## src/rtl/main_memory_arbiter_pkg.sv

```systemverilog
// rtl/main_memory_arbiter_pkg.sv - shared types and constants for the main-memory arbiter
package main_memory_arbiter_pkg;

  typedef enum logic [1:0] {
    IDLE    = 2'd0,
    BUSY    = 2'd1,
    RELEASE = 2'd2
  } state_t;

  localparam logic PORT_IFETCH = 1'b0;
  localparam logic PORT_DATA   = 1'b1;

  localparam int DEFAULT_DATAWIDTH_BUS  = 32;
  localparam int DEFAULT_TIMEOUT_CYCLES = 255;

  // Timeout counter is never narrower than 8 bits.
  function automatic int tmo_cnt_width(input int timeout_cycles);
    int w;
    w = $clog2(timeout_cycles + 1);
    return (w > 8) ? w : 8;
  endfunction

endpackage

```

## src/rtl/main_memory_arbiter_rr_grant_pointer.sv

```systemverilog
// rtl/main_memory_arbiter_rr_grant_pointer.sv - two-port round-robin winner select
// last_grant starts at PORT_DATA so the first tie goes to PORT_IFETCH.
module rr_grant_pointer
  import main_memory_arbiter_pkg::*;
(
  input  logic       clk,
  input  logic       reset,
  input  logic [1:0] req,
  input  logic       grant_en,
  output logic       winner,
  output logic       valid
);

  logic last_grant;

  always_comb begin
    valid  = |req;
    winner = PORT_IFETCH;
    if (req == 2'b11) begin
      winner = ~last_grant;
    end else if (req[1]) begin
      winner = PORT_DATA;
    end
  end

  always_ff @(posedge clk) begin
    if (reset) begin
      last_grant <= PORT_DATA;
    end else if (grant_en && valid) begin
      last_grant <= winner;
    end
  end

endmodule

```

## src/rtl/main_memory_arbiter.sv

```systemverilog
// rtl/main_memory_arbiter.sv - round-robin arbiter sharing one main-memory port between fetch and data
// Optional BUSY timeout abort enabled by defining MAIN_MEMORY_ARBITER_TIMEOUT_EN.
module main_memory_arbiter
  import main_memory_arbiter_pkg::*;
#(
  parameter int DATAWIDTH_BUS  = DEFAULT_DATAWIDTH_BUS,
  parameter int TIMEOUT_CYCLES = DEFAULT_TIMEOUT_CYCLES
) (
  input  logic                     MAIN_MEMORY_ARBITER_CLOCK_50,
  input  logic                     MAIN_MEMORY_ARBITER_ResetInHigh_In,
  input  logic                     MAIN_MEMORY_ARBITER_REQ0_Req_In,
  input  logic                     MAIN_MEMORY_ARBITER_REQ1_Req_In,
  input  logic                     MAIN_MEMORY_ARBITER_REQ0_Wr_In,
  input  logic                     MAIN_MEMORY_ARBITER_REQ1_Wr_In,
  input  logic [DATAWIDTH_BUS-1:0] MAIN_MEMORY_ARBITER_REQ0_Addr_InBus,
  input  logic [DATAWIDTH_BUS-1:0] MAIN_MEMORY_ARBITER_REQ1_Addr_InBus,
  input  logic [DATAWIDTH_BUS-1:0] MAIN_MEMORY_ARBITER_REQ0_Data_InBus,
  input  logic [DATAWIDTH_BUS-1:0] MAIN_MEMORY_ARBITER_REQ1_Data_InBus,
  output logic                     MAIN_MEMORY_ARBITER_REQ0_Ack_Out,
  output logic                     MAIN_MEMORY_ARBITER_REQ1_Ack_Out,
  output logic [DATAWIDTH_BUS-1:0] MAIN_MEMORY_ARBITER_REQ0_Data_OutBus,
  output logic [DATAWIDTH_BUS-1:0] MAIN_MEMORY_ARBITER_REQ1_Data_OutBus,
  output logic                     MAIN_MEMORY_ARBITER_Err_Out,
  output logic [DATAWIDTH_BUS-1:0] MAIN_MEMORY_ARBITER_MEM_A_OutBus,
  output logic [DATAWIDTH_BUS-1:0] MAIN_MEMORY_ARBITER_MEM_B_OutBus,
  output logic                     MAIN_MEMORY_ARBITER_MEM_RD_Out,
  output logic                     MAIN_MEMORY_ARBITER_MEM_WRMain_Out,
  input  logic                     MAIN_MEMORY_ARBITER_MEM_ACK_In,
  input  logic [DATAWIDTH_BUS-1:0] MAIN_MEMORY_ARBITER_MEM_Data_InBus
);

  logic clk;
  logic reset;
  logic mem_ack;

  state_t state;
  state_t next_state;

  logic grant_en;
  logic grant_winner;
  logic grant_valid;
  logic timeout_hit;

  logic                     winner_q, winner_d;
  logic                     rd_q, rd_d;
  logic                     wr_q, wr_d;
  logic                     ack0_q, ack0_d;
  logic                     ack1_q, ack1_d;
  logic                     err_q, err_d;
  logic [DATAWIDTH_BUS-1:0] a_q, a_d;
  logic [DATAWIDTH_BUS-1:0] b_q, b_d;
  logic [DATAWIDTH_BUS-1:0] do0_q, do0_d;
  logic [DATAWIDTH_BUS-1:0] do1_q, do1_d;

  assign clk      = MAIN_MEMORY_ARBITER_CLOCK_50;
  assign reset    = MAIN_MEMORY_ARBITER_ResetInHigh_In;
  assign mem_ack  = MAIN_MEMORY_ARBITER_MEM_ACK_In;
  assign grant_en = (state == IDLE);

  rr_grant_pointer u_rr_grant_pointer (
    .clk      (clk),
    .reset    (reset),
    .req      ({MAIN_MEMORY_ARBITER_REQ1_Req_In, MAIN_MEMORY_ARBITER_REQ0_Req_In}),
    .grant_en (grant_en),
    .winner   (grant_winner),
    .valid    (grant_valid)
  );

`ifdef MAIN_MEMORY_ARBITER_TIMEOUT_EN
  localparam int CNT_W = tmo_cnt_width(TIMEOUT_CYCLES);

  logic [CNT_W-1:0] tmo_cnt;

  // Counter is zero on the first BUSY cycle, so expiry lands on BUSY cycle TIMEOUT_CYCLES.
  always_ff @(posedge clk) begin
    if (reset || state != BUSY) begin
      tmo_cnt <= '0;
    end else begin
      tmo_cnt <= tmo_cnt + 1'b1;
    end
  end

  assign timeout_hit = (state == BUSY) && (tmo_cnt == CNT_W'(TIMEOUT_CYCLES - 1));
`else
  assign timeout_hit = 1'b0;
`endif

  always_ff @(posedge clk) begin
    if (reset) begin
      state <= IDLE;
    end else begin
      state <= next_state;
    end
  end

  always_comb begin
    next_state = state;
    case (state)
      IDLE:    if (grant_valid) next_state = BUSY;
      BUSY:    if (mem_ack || timeout_hit) next_state = RELEASE;
      RELEASE: next_state = IDLE;
      default: next_state = IDLE;
    endcase
  end

  always_comb begin
    winner_d = winner_q;
    rd_d     = rd_q;
    wr_d     = wr_q;
    a_d      = a_q;
    b_d      = b_q;
    do0_d    = do0_q;
    do1_d    = do1_q;
    ack0_d   = 1'b0;
    ack1_d   = 1'b0;
    err_d    = 1'b0;
    case (state)
      IDLE: begin
        if (grant_valid) begin
          winner_d = grant_winner;
          if (grant_winner == PORT_DATA) begin
            a_d  = MAIN_MEMORY_ARBITER_REQ1_Addr_InBus;
            b_d  = MAIN_MEMORY_ARBITER_REQ1_Data_InBus;
            wr_d = MAIN_MEMORY_ARBITER_REQ1_Wr_In;
          end else begin
            a_d  = MAIN_MEMORY_ARBITER_REQ0_Addr_InBus;
            b_d  = MAIN_MEMORY_ARBITER_REQ0_Data_InBus;
            wr_d = MAIN_MEMORY_ARBITER_REQ0_Wr_In;
          end
          rd_d = ~wr_d;
        end
      end
      BUSY: begin
        // A real ACK takes precedence over an expiry in the same cycle.
        if (mem_ack || timeout_hit) begin
          rd_d  = 1'b0;
          wr_d  = 1'b0;
          err_d = ~mem_ack;
          if (winner_q == PORT_DATA) begin
            ack1_d = 1'b1;
            if (!mem_ack)  do1_d = '0;
            else if (rd_q) do1_d = MAIN_MEMORY_ARBITER_MEM_Data_InBus;
          end else begin
            ack0_d = 1'b1;
            if (!mem_ack)  do0_d = '0;
            else if (rd_q) do0_d = MAIN_MEMORY_ARBITER_MEM_Data_InBus;
          end
        end
      end
      default: ;
    endcase
  end

  always_ff @(posedge clk) begin
    if (reset) begin
      winner_q <= PORT_IFETCH;
      rd_q     <= 1'b0;
      wr_q     <= 1'b0;
      a_q      <= '0;
      b_q      <= '0;
      do0_q    <= '0;
      do1_q    <= '0;
      ack0_q   <= 1'b0;
      ack1_q   <= 1'b0;
      err_q    <= 1'b0;
    end else begin
      winner_q <= winner_d;
      rd_q     <= rd_d;
      wr_q     <= wr_d;
      a_q      <= a_d;
      b_q      <= b_d;
      do0_q    <= do0_d;
      do1_q    <= do1_d;
      ack0_q   <= ack0_d;
      ack1_q   <= ack1_d;
      err_q    <= err_d;
    end
  end

  assign MAIN_MEMORY_ARBITER_REQ0_Ack_Out     = ack0_q;
  assign MAIN_MEMORY_ARBITER_REQ1_Ack_Out     = ack1_q;
  assign MAIN_MEMORY_ARBITER_REQ0_Data_OutBus = do0_q;
  assign MAIN_MEMORY_ARBITER_REQ1_Data_OutBus = do1_q;
  assign MAIN_MEMORY_ARBITER_Err_Out          = err_q;
  assign MAIN_MEMORY_ARBITER_MEM_A_OutBus     = a_q;
  assign MAIN_MEMORY_ARBITER_MEM_B_OutBus     = b_q;
  assign MAIN_MEMORY_ARBITER_MEM_RD_Out       = rd_q;
  assign MAIN_MEMORY_ARBITER_MEM_WRMain_Out   = wr_q;

endmodule

```

## config.mk

```make
export PLATFORM = asap7
export DESIGN_NAME = main_memory_arbiter
export DESIGN_NICKNAME = d
export VERILOG_FILES = /design/src/rtl/main_memory_arbiter_pkg.sv /design/src/rtl/main_memory_arbiter_rr_grant_pointer.sv /design/src/rtl/main_memory_arbiter.sv
export SDC_FILE = /design/constraint.sdc
export NUM_CORES = 1
export LEC_CHECK = 0
export ABC_CLOCK_PERIOD_IN_PS = 240
export BUFFER_PORTS_ARGS = -buffer_cell BUFx2_ASAP7_75t_R
export CAP_MARGIN = 20
export CORE_UTILIZATION = 24
export CORNER = TC
export DETAILED_ROUTE_END_ITERATION = 8
export GPL_TIMING_DRIVEN = 1
export SLEW_MARGIN = 30
export SYNTH_ARGS = -nofsm -noshare
export SYNTH_HDL_FRONTEND = slang
export SYNTH_SLANG_ARGS = --single-unit
```

## constraint.sdc

```tcl
# times in ps, capacitances in fF
create_clock -name MAIN_MEMORY_ARBITER_CLOCK_50 -period 240 [get_ports MAIN_MEMORY_ARBITER_CLOCK_50]
set_input_delay 36 -clock MAIN_MEMORY_ARBITER_CLOCK_50 [delete_from_list [all_inputs] [get_ports MAIN_MEMORY_ARBITER_CLOCK_50]]
set_output_delay 36 -clock MAIN_MEMORY_ARBITER_CLOCK_50 [all_outputs]
set_load 1 [all_outputs]
```

==> results of run 1 <==
[worst max-delay path, delay by kind of cell (launching register included)]
kind | cells | cell delay [ps]
AO/OA/AOI/OAI | 1 | 29
buffers and inverters | 2 | 47
flip-flops | 1 | 58
AND/OR/NAND/NOR | 2 | 78
[power by group]
group	leakage [nW]	switching [mW]	internal (mW)
clock network	8.35	0.285	0.458
registers	30.6	0.0160	0.745
logic	90.0	0.180	0.238
[cell type report]
cell class	instances	area share, %
clock buffer	26	3.93
clock inverter	6	0.384
tie	1	0.0329
tap	146	3.20
timing repair buffer	463	26.4
multi-input combinational	409	31.4
inverter	138	4.59
sequential	137	30.0
[layout by cell type (no fill, tap or decap), types with 3 or more instances in the layout]
cell	netlist	layout
BUFx10	0	20
OA211x2	130	130
NAND2x1	64	63
INVx1	135	134
BUFx3	5	17
OA21x2	131	131
DFFHQNx1	137	136
INVx3	0	5
BUFx4f	1	6
OAI21x1	3	3
BUFx2	50	432
INVx2	3	3
AO21x1	65	65
BUFx6f	8	10
AND2x2	5	5
[timing repair]
item	in CTS	in global routing
hold buffers	133	0
setup buffers	0	2
gates resized for setup	1	6
setup endpoints to repair	8	50
hold endpoints to repair	135	0
[registers in the layout, summed over array words and instances (netlist names)]
| name | flops |
|---|---|
| u_rr_grant_pointer.last_grant | 1 |
| MAIN_MEMORY_ARBITER_MEM_WRMain_Out | 1 |
| MAIN_MEMORY_ARBITER_MEM_RD_Out | 1 |
| winner_q | 1 |
| MAIN_MEMORY_ARBITER_REQ1_Data_OutBus | 32 |
| MAIN_MEMORY_ARBITER_MEM_A_OutBus | 32 |
| MAIN_MEMORY_ARBITER_REQ0_Ack_Out | 1 |
| state | 2 |
| MAIN_MEMORY_ARBITER_Err_Out | 1 |
| MAIN_MEMORY_ARBITER_REQ0_Data_OutBus | 32 |
| MAIN_MEMORY_ARBITER_REQ1_Ack_Out | 1 |
| MAIN_MEMORY_ARBITER_MEM_B_OutBus | 32 |
[Yosys cell counts (all sizes together)]
cell / count / area [um^2]
INV: 138 / 6.08
AO32: 1 / 0.117
NOR2: 2 / 0.175
AND2: 5 / 0.437
AOI21: 1 / 0.117
NAND2: 64 / 5.60
AO21: 65 / 5.69
OA211: 130 / 15.2
TIELO: 1 / 0.0437
OR2: 1 / 0.0875
OR3: 2 / 0.175
DFFHQN: 137 / 39.9
AOI211: 1 / 0.175
AND3: 1 / 0.0875
OR5: 2 / 0.233
OAI21: 3 / 0.350
OA21: 131 / 13.4
BUF: 70 / 6.94
[layer usage]
layer | global-route usage [%] | wire [um] | vias up
M1 | - | - | 3364
M2 | 15.5 | 1120 | 4339
M3 | 12.1 | 1140 | 606
M4 | 4.21 | 367 | 156
M5 | 2.59 | 139 | 4
M6 | 0 | 3 | 2
M7 | 0 | 1 | -
[stage by stage]
step	hold slack [ps]	setup TNS (ps)	area [um^2]
floorplan	30.7	0	94.8
global placement	58.4	0	117
detailed placement	58.7	-10.2	117
CTS	1.50	-2.54	133
global route	1.36	-21.1	133
finish	5.83	0	133
[kinds of logic after synthesis]
| kind of cell | Yosys count |
|---|---|
| AO/OA/AOI/OAI | 332 |
| buffers and inverters | 208 |
| flip-flops | 137 |
| AND/OR/NAND/NOR | 77 |
| other | 1 |
[worst paths after layout]
| check | endpoint | slack (ps) | cells after the start |
|---|---|---|---|
| setup / recovery | MAIN_MEMORY_ARBITER_REQ1_Data_OutBus[19] | 4 | 5 |
| hold / removal | winner_q | 6 | 4 |
| setup reg to reg | MAIN_MEMORY_ARBITER_REQ1_Data_OutBus[19] | 4 | 5 |
| hold reg to reg | MAIN_MEMORY_ARBITER_MEM_WRMain_Out | 67 | 2 |
==> qor.txt, run 1 <==
Status - finished, final reports clean
Hold crit path type - in -> reg
Clock Skews - 6.07 ps
CP cell instances - INVx2, OR5x1, BUFx6f, NAND2x1, OA211x2
Post-synthesis cell count - 755
Die Wd - 21.9 um
Final Total Pwr - 1.92 mW
Final wirelength - 2770 um
Multi-input gate area - 41.8 um^2
Simple-gate portion of the synthesized area - 7.17%
RSZ-0062 raised after global routing - yes
Fin crit share - 98.2%
# setup viols final - 0
Post-Syn Area - 94.8 um^2
Syn Nets - 922
Crit-path max cell delay - 59 ps
Min-delay src - MAIN_MEMORY_ARBITER_ResetInHigh_In
Antenna Cells - 0
Grt total ovfl - 0
XOR/XNOR Fraction of Synth Area - 0%
Dpl cells - 1159
Clk sink count - 137
Vias in the first global route - 8055
Hpwl dp - 2010 um
Synth cell types - 23
Routability cong. - 0.561
P_leak - 129 nW
Clk slew on worst S/H paths - 15 ps
H-tree depth - 4
Worst slew pin tran - 98.3 ps
First-pass GRT wire length - 4220 um
Largest family of logic cells by synthesized area - compound AO/OA/AOI/OAI gates
Pwr dens - 14400 nW/um^2
Largest net degree at the start of global routing - 47
Post-synthesis sequential area ratio - 42.1%
Mean routed wirelength per cell - 2.09 um
Port Buf Inserts - 299
Worst setup startpoint - state[1]
Max clock buf depth - 2
Worst endpoint required time - 310 ps
Drt first pass iters - 4
Vias/cell - 6.39
Die area - 478 um^2
Num CTS Buffers - 17
Ports - 300
Compound-gate portion of the synthesized area - 36.9%
Final min period - 236 ps
Register area - 40.0 um^2
Fin worst setup slack - 4.36 ps
Slowest cell on crit path - OR5x1
Slew HR - 69.3%
Dpl ws - -2.76 ps
Core box area - 391 um^2
DR DRC count - 0
Vias - 8471
CTS tree - built
Total of max-cap violations - 0
Mapped Avg Cell Area - 0.126 um^2
Final core occ - 34.1%
Fill count - 1817
Critical Path AT - 306 ps
Fin cells - 1326
CP Max Fanout - 25
Area share of fa/ha/maj cells after synthesis - 0%
Critical path type - reg -> reg
Initial core utilization - 24.3%
Peak supply drop - 4.90 mV
Seq cells post-synth - 137
Warnings, synthesis - 1
Tot GR Track Use - 6.94%
Clock Latency Late Sink - 85 ps
Final ANT Viol Nets - 0
Reg2reg start - state[1]
CTS root buf - BUFx4
Startpoint Class - flip-flop
Layout area overhead - 40.3%
Nets@finish - 1334
Max-slew violation count - 0
Final Hold Fails - 0
Drt initial violations - 164
Max Fclk - 4240 MHz
Placement row count - 73
Crit path capture type - flip-flop
Share of layout cells above drive strength 1 - 65.1%
Die H - 21.9 um
Note: power is estimated with default switching activity, not from simulation.
==> inputs of run 2 (changes only) <==
--- a/config.mk
+++ b/config.mk
@@ -8,7 +8,7 @@
 export ABC_CLOCK_PERIOD_IN_PS = 240
 export BUFFER_PORTS_ARGS = -buffer_cell BUFx2_ASAP7_75t_R
 export CAP_MARGIN = 20
-export CORE_UTILIZATION = 24
+export CORE_UTILIZATION = 30
 export CORNER = TC
 export DETAILED_ROUTE_END_ITERATION = 8
 export GPL_TIMING_DRIVEN = 1
==> run 2 against run 1 <==
Compared with the run above:
- die area is 18% lower
- clock skew shrank 1.4 ps
- setup slack lost 2.8 ps
- sequential cell count stayed put
- final cell count shrank 0.23%
- worst hold slack worse by 0.72 ps
- sequential power about the same
- routed wire length decreased by 3.5%
- fmax shrank 1.2%
- combinational power grew 2%
- power increased by 4.9%
- critical path depth unchanged
- critical endpoint is now MAIN_MEMORY_ARBITER_REQ1_Data_OutBus[28]
- largest cell class unchanged
==> qor.txt, run 2 (synthesis gave the netlist of run 1 again) <==
Status - finished, final reports clean (unchanged)
Peak supply drop - 4.90 mV (about the same)
Vias in the first global route - 7787 (was 8055)
Pwr dens - 15000 nW/um^2 (was 14400 nW/um^2)
Hold endpoint - MAIN_MEMORY_ARBITER_REQ1_Data_OutBus[31] (was winner_q)
Largest net degree at the start of global routing - 49 (was 47)
# setup viols final - 0 (unchanged)
Clock Latency Late Sink - 83 ps (was 85 ps)
Total of max-cap violations - 0 (unchanged)
Vias - 8508 (was 8471)
Final Hold Fails - 0 (unchanged)
Hold crit path type - in -> reg (unchanged)
Reg2reg start - state[1] (unchanged)
Ports - 300 (unchanged)
Placement row count - 65 (was 73)
Reg2Reg Depth - 5 (unchanged)
Final ANT Viol Nets - 0 (unchanged)
Num CTS Buffers - 17 (unchanged)
Share of layout cells above drive strength 1 - 65.4% (was 65.1%)
Grt total ovfl - 0 (unchanged)
Routed wl M4 - 411 um (was 367 um)
Crit path capture type - flip-flop (unchanged)
Fin worst setup slack - 1.60 ps (was 4.36 ps)
Commonest non-fill, non-tap cell in the layout - BUFx2 (unchanged)
Port Buf Inserts - 299 (unchanged)
RSZ-0062 raised after global routing - yes (unchanged)
Clock Skews - 4.62 ps (was 6.07 ps)
P_leak - 131 nW (was 129 nW)
First-pass GRT wire length - 4000 um (was 4220 um)
Tot GR Track Use - 8.03% (was 6.94%)
CP Max Fanout - 26 (was 25)
Design Area, Final - 135 um^2 (was 133 um^2)
Clk slew on worst S/H paths - 15 ps (about the same)
Antenna Cells - 0 (unchanged)
Die Wd - 19.8 um (was 21.9 um)
Max Fclk - 4190 MHz (was 4240 MHz)
Routability cong. - 0.568 (was 0.561)
Slew HR - 70.9% (was 69.3%)
Worst endpoint required time - 310 ps (about the same)
Vias/cell - 6.43 (was 6.39)
DR DRC count - 0 (unchanged)
Initial core utilization - 30.5% (was 24.3%)
Min-delay src - MAIN_MEMORY_ARBITER_MEM_Data_InBus[31] (was MAIN_MEMORY_ARBITER_ResetInHigh_In)
Fin crit share - 99.3% (was 98.2%)
Die H - 19.8 um (was 21.9 um)
Clk sink count - 137 (unchanged)
Drt first pass iters - 4 (unchanged)
Number of instances on the worst hold path - 3 (was 4)
CTS root buf - BUFx4 (unchanged)
Fill count - 1508 (was 1817)
Die area - 391 um^2 (was 478 um^2)
M3 routed WL - 1080 um (was 1140 um)
Dpl ws - 4.19 ps (was -2.76 ps)
Drt initial violations - 175 (was 164)
Core box area - 311 um^2 (was 391 um^2)
Layout area overhead - 42.0% (was 40.3%)
Nets@finish - 1348 (was 1334)
Critical Path AT - 309 ps (was 306 ps)
Final min period - 238 ps (was 236 ps)
Startpoint Class - flip-flop (unchanged)
Final wirelength - 2680 um (was 2770 um)
Hpwl dp - 1930 um (was 2010 um)
Critical path type - reg -> reg (unchanged)
M2 WL - 1050 um (was 1120 um)
Max clock buf depth - 2 (unchanged)
CTS tree - built (unchanged)
H-tree depth - 4 (unchanged)
Flop2flop setup slack - 2 ps (was 4 ps)
Commonest non-fill, non-tap cells in the layout - BUFx2 (439), DFFHQNx1 (136), INVx1 (134) (was BUFx2 (432), DFFHQNx1 (136), INVx1 (134))
Placement Cell Area - 117 um^2 (about the same)
R2R Path End - MAIN_MEMORY_ARBITER_REQ1_Data_OutBus[28] (was MAIN_MEMORY_ARBITER_REQ1_Data_OutBus[19])
Mean routed wirelength per cell - 2.02 um (was 2.09 um)
Max-slew violation count - 0 (unchanged)
Worst slew pin tran - 93.2 ps (was 98.3 ps)
run 2: changes by cell type in the layout (fill, tap and decap cells not counted), moves of 2 or more:
cell    delta
BUFx2      +7
BUFx6f     +6
BUFx4f     -5
BUFx3      +4
BUFx24     +2
INVx3      -2
run 2: layout make-up:
class                           count  area [um^2]  area share, %
Clock buffer                       24         5.73           4.26
Tap cell                          130         3.79           2.82
Tie cell                            1       0.0437         0.0325
Inverter                          138         6.11           4.54
Multi-Input combinational cell    409         41.8           31.0
Sequential cell                   137         40.0           29.7
Clock inverter                      7        0.904          0.672
Timing Repair Buffer              477         36.3           27.0
run 2: where the power goes:
part / switching [mW] / total [mW] / internal (mW)
Sequential: 0.0163 / 0.760 / 0.744
Clock: 0.302 / 0.828 / 0.526
Combinational: 0.182 / 0.427 / 0.245
run 2: how the worst max path moves through the flow:
| stage | slack [ps] | to | depth (start not counted) | start |
|---|---|---|---|---|
| finish | 2 | MAIN_MEMORY_ARBITER_REQ1_Data_OutBus[28] | 5 | state[1] |
| floorplan | 17 | MAIN_MEMORY_ARBITER_REQ1_Data_OutBus[3] | 6 | state[1] |
| global placement | 6 | MAIN_MEMORY_ARBITER_MEM_RD_Out | 5 | MAIN_MEMORY_ARBITER_REQ1_Req_In |
| global route | -8 | MAIN_MEMORY_ARBITER_REQ1_Data_OutBus[28] | 5 | state[1] |
| detailed placement | 4 | MAIN_MEMORY_ARBITER_REQ0_Data_OutBus[23] | 5 | winner_q |
| CTS | 5 | MAIN_MEMORY_ARBITER_REQ1_Data_OutBus[6] | 5 | state[1] |
run 2: per-layer routing:
layer	GRT usage (%)	part of all wire (%)	vias to the layer above
M7	0	0	-
M6	0	0	0
M5	2.59	4.7	0
M4	5.57	15	127
M3	13.4	40	596
M2	18.3	39	4394
M1	-	-	3391
run 2: what timing repair did:
action / in CTS / in global routing
endpoints found under the setup margin: 0 / 28
gates resized for setup: 0 / 1
hold buffers: 116 / 24
hold endpoints to repair: 135 / 38
setup buffers: 0 / 3
run 2: critical path, cell delays in order (launching register included):
cell	delay, ps
DFFHQNx1	60
INVx2	12
OR5x1	61
BUFx6f	35
NAND2x1	18
OA211x2	28
run 2: stage by stage:
stage | utilization, % | setup TNS, ps | cells | hold slack, ps | power (mW)
finish | 43.3 | 0 | 1323 | 5.10 | 2.01
detailed placement | 37.8 | 0 | 1149 | 60.9 | 1.17
global placement | 37.8 | 0 | 1149 | 60.5 | 1.17
CTS | 42.6 | 0 | 1296 | 0.0328 | 2.02
floorplan | - | 0 | 755 | 30.7 | 1.04
global route | 43.3 | -119 | 1323 | 0.201 | 2.07
==> inputs of run 3 (changes only) <==
--- a/config.mk
+++ b/config.mk
@@ -5,7 +5,7 @@
 export SDC_FILE = /design/constraint.sdc
 export NUM_CORES = 1
 export LEC_CHECK = 0
-export ABC_CLOCK_PERIOD_IN_PS = 240
+export ABC_CLOCK_PERIOD_IN_PS = 300
 export BUFFER_PORTS_ARGS = -buffer_cell BUFx2_ASAP7_75t_R
 export CAP_MARGIN = 20
 export CORE_UTILIZATION = 30
==> constraint.sdc (replaced) <==
# times in ps, capacitances in fF
create_clock -name MAIN_MEMORY_ARBITER_CLOCK_50 -period 300 [get_ports MAIN_MEMORY_ARBITER_CLOCK_50]
set_input_delay 45 -clock MAIN_MEMORY_ARBITER_CLOCK_50 [delete_from_list [all_inputs] [get_ports MAIN_MEMORY_ARBITER_CLOCK_50]]
set_output_delay 45 -clock MAIN_MEMORY_ARBITER_CLOCK_50 [all_outputs]
set_load 1 [all_outputs]
==> run 3 against run 2 <==
Compared with the run above:
- count of clock-buffer cells in the layout is 4 lower
- routed wire length is 2.8% lower
- register-to-register slack better by 40 ps
- setup slack better by 40 ps
- fmax is 7.7% lower
- final area is 4.5% lower
- largest power group is now registers
==> qor.txt, run 3 (synthesis gave the netlist of run 1 again) <==
Vias in the first global route - 7624 (was 7787)
Final wirelength - 2600 um (was 2680 um)
Placement row count - 65 (unchanged)
Status - finished, final reports clean (unchanged)
Critical path type - reg -> reg (unchanged)
M2 Use GR - 17.9% (was 18.3%)
Die area - 391 um^2 (unchanged)
Pwr dens - 11900 nW/um^2 (was 15000 nW/um^2)
Antenna Cells - 0 (unchanged)
M3 routed WL - 1030 um (was 1080 um)
Drt first pass iters - 4 (unchanged)
Startpoint Class - flip-flop (unchanged)
# setup viols final - 0 (unchanged)
Clock Latency Late Sink - 83 ps (about the same)
Dpl cells - 1132 (was 1149)
DR DRC count - 0 (unchanged)
Vias - 8071 (was 8508)
Port Buf Inserts - 299 (unchanged)
Crit path capture type - flip-flop (unchanged)
Num CTS Buffers - 17 (unchanged)
RSZ-0062 raised after global routing - no (was yes)
Die H - 19.8 um (unchanged)
Min Hold Slack - 5.85 ps (was 5.10 ps)
Ports - 300 (unchanged)
Reg2Reg Depth - 5 (unchanged)
Mean routed wirelength per cell - 2.08 um (was 2.02 um)
Fin crit share - 86.1% (was 99.3%)
Final Total Pwr - 1.53 mW (was 2.01 mW)
Max Fclk - 3870 MHz (was 4190 MHz)
Combinational Power Share - 20.9% (was 21.2%)
Final Hold Fails - 0 (unchanged)
Post-CTS Resized - 0 (unchanged)
Layout area overhead - 35.6% (was 42.0%)
Critical Path AT - 328 ps (was 309 ps)
Switching Fraction - 27.5% (was 24.8%)
Total of max-cap violations - 0 (unchanged)
Peak supply drop - 3.43 mV (was 4.90 mV)
Routability cong. - 0.561 (was 0.568)
Commonest non-fill, non-tap cell in the layout - BUFx2 (unchanged)
Global-route layer with the greatest usage - M2 (unchanged)
Core box area - 311 um^2 (unchanged)
Hpwl dp - 1860 um (was 1930 um)
H-tree depth - 4 (unchanged)
Clock share of power - 39.4% (was 41.1%)
Vias/cell - 6.46 (was 6.43)
Hold crit path type - in -> reg (unchanged)
Die Wd - 19.8 um (unchanged)
Initial core utilization - 30.5% (unchanged)
Nets@finish - 1273 (was 1348)
Worst slew pin tran - 122 ps (was 93.2 ps)
Fin worst setup slack - 41.7 ps (was 1.60 ps)
Number of instances on the worst hold path - 3 (unchanged)
Routed wl M4 - 402 um (was 411 um)
Worst endpoint required time - 370 ps (was 310 ps)
Placement Cell Area - 116 um^2 (was 117 um^2)
Dpl ws - 50.5 ps (was 4.19 ps)
Design Area, Final - 129 um^2 (was 135 um^2)
Psw - 421 uW (was 501 uW)
Routing usage on M3 - 13.3% (was 13.4%)
Post-CTS setup buffer count - 0 (unchanged)
Reg2reg start - state[1] (unchanged)
Commonest non-fill, non-tap cells in the layout - BUFx2 (384), DFFHQNx1 (136), INVx1 (134) (was BUFx2 (439), DFFHQNx1 (136), INVx1 (134))
CP Max Fanout - 64 (was 26)
Largest net degree at the start of global routing - 69 (was 49)
Clk slew on worst S/H paths - 16 ps (was 15 ps)
Max-slew violation count - 0 (unchanged)
CTS tree - built (unchanged)
Min-delay src - MAIN_MEMORY_ARBITER_REQ0_Data_InBus[24] (was MAIN_MEMORY_ARBITER_MEM_Data_InBus[31])
Sequential cell fraction of total power - 39.7% (was 37.7%)
M4 global-route usage - 5.79% (was 5.57%)
P_leak - 123 nW (was 131 nW)
Worst setup startpoint - state[1] (unchanged)
Drt initial violations - 168 (was 175)
Fin cells - 1249 (was 1323)
M2 WL - 1050 um (about the same)
Clock Skews - 4.58 ps (was 4.62 ps)
Final min period - 258 ps (was 238 ps)
Share of layout cells above drive strength 1 - 63.1% (was 65.4%)
Power Internal - 1.11 mW (was 1.51 mW)
Grt total ovfl - 0 (unchanged)
Max clock buf depth - 2 (unchanged)
Slew HR - 61.8% (was 70.9%)
Final ANT Viol Nets - 0 (unchanged)
First-pass GRT wire length - 3940 um (was 4000 um)
Tot GR Track Use - 7.94% (was 8.03%)
TNS Setup - 0 ps (unchanged)
Final core occ - 41.3% (was 43.3%)
Clk sink count - 137 (unchanged)
CTS root buf - BUFx4 (unchanged)
[run 3: cell types whose count changed in the layout (fill, tap and decap cells not counted), moves of 2 or more]
cell          change
CKINVDCx6p67      +2
BUFx24            -2
BUFx10            -3
BUFx3            -14
BUFx6f            -5
INVx8             +2
BUFx2            -55
[run 3: power groups by stage]
stage | registers (mW) | logic [mW] | clock network, mW
global placement | 0.626 | 0.301 | 0
detailed placement | 0.626 | 0.301 | 0
finish | 0.607 | 0.318 | 0.602
CTS | 0.607 | 0.315 | 0.610
global route | 0.607 | 0.337 | 0.629
floorplan | 0.624 | 0.205 | 0
[run 3: worst max-delay path, stage by stage, from the launching register on]
cell and delay, ps:
DFFHQNx1 62, INVx2 15, OR5x1 49, BUFx6f 39, NAND2x1 26, OA211x2 30
[run 3: final cells by class]
class | instances | area (um^2)
clock inverters | 12 | 2.26
well taps | 130 | 3.79
repair buffers | 402 | 30.2
fillers | 1561 | 182
flip-flops and latches | 137 | 40.0
multi-input cells | 409 | 41.8
inverters | 138 | 6.11
tie cells | 1 | 0.0437
clock buffers | 20 | 4.36
[run 3: metal layers]
metal	up-vias	share of wire, %
M1	3242	-
M2	4146	40
M3	557	40
M4	126	15
M5	0	4.5
M6	0	0
M7	-	0
[run 3: repair_timing]
item / 4_1_cts / 5_1_grt
setup endpoints to repair: 0 / 0
hold buffers: 56 / 29
hold endpoints to repair: 87 / 29
[run 3: path summary, 6_finish.rpt]
| check | endpoint | slack, ps |
|---|---|---|
| worst min register to register | MAIN_MEMORY_ARBITER_MEM_WRMain_Out | 69 |
| worst max-delay path | MAIN_MEMORY_ARBITER_REQ1_Data_OutBus[28] | 42 |
| worst max register to register | MAIN_MEMORY_ARBITER_REQ1_Data_OutBus[28] | 42 |
| worst min-delay path | MAIN_MEMORY_ARBITER_MEM_B_OutBus[24] | 6 |
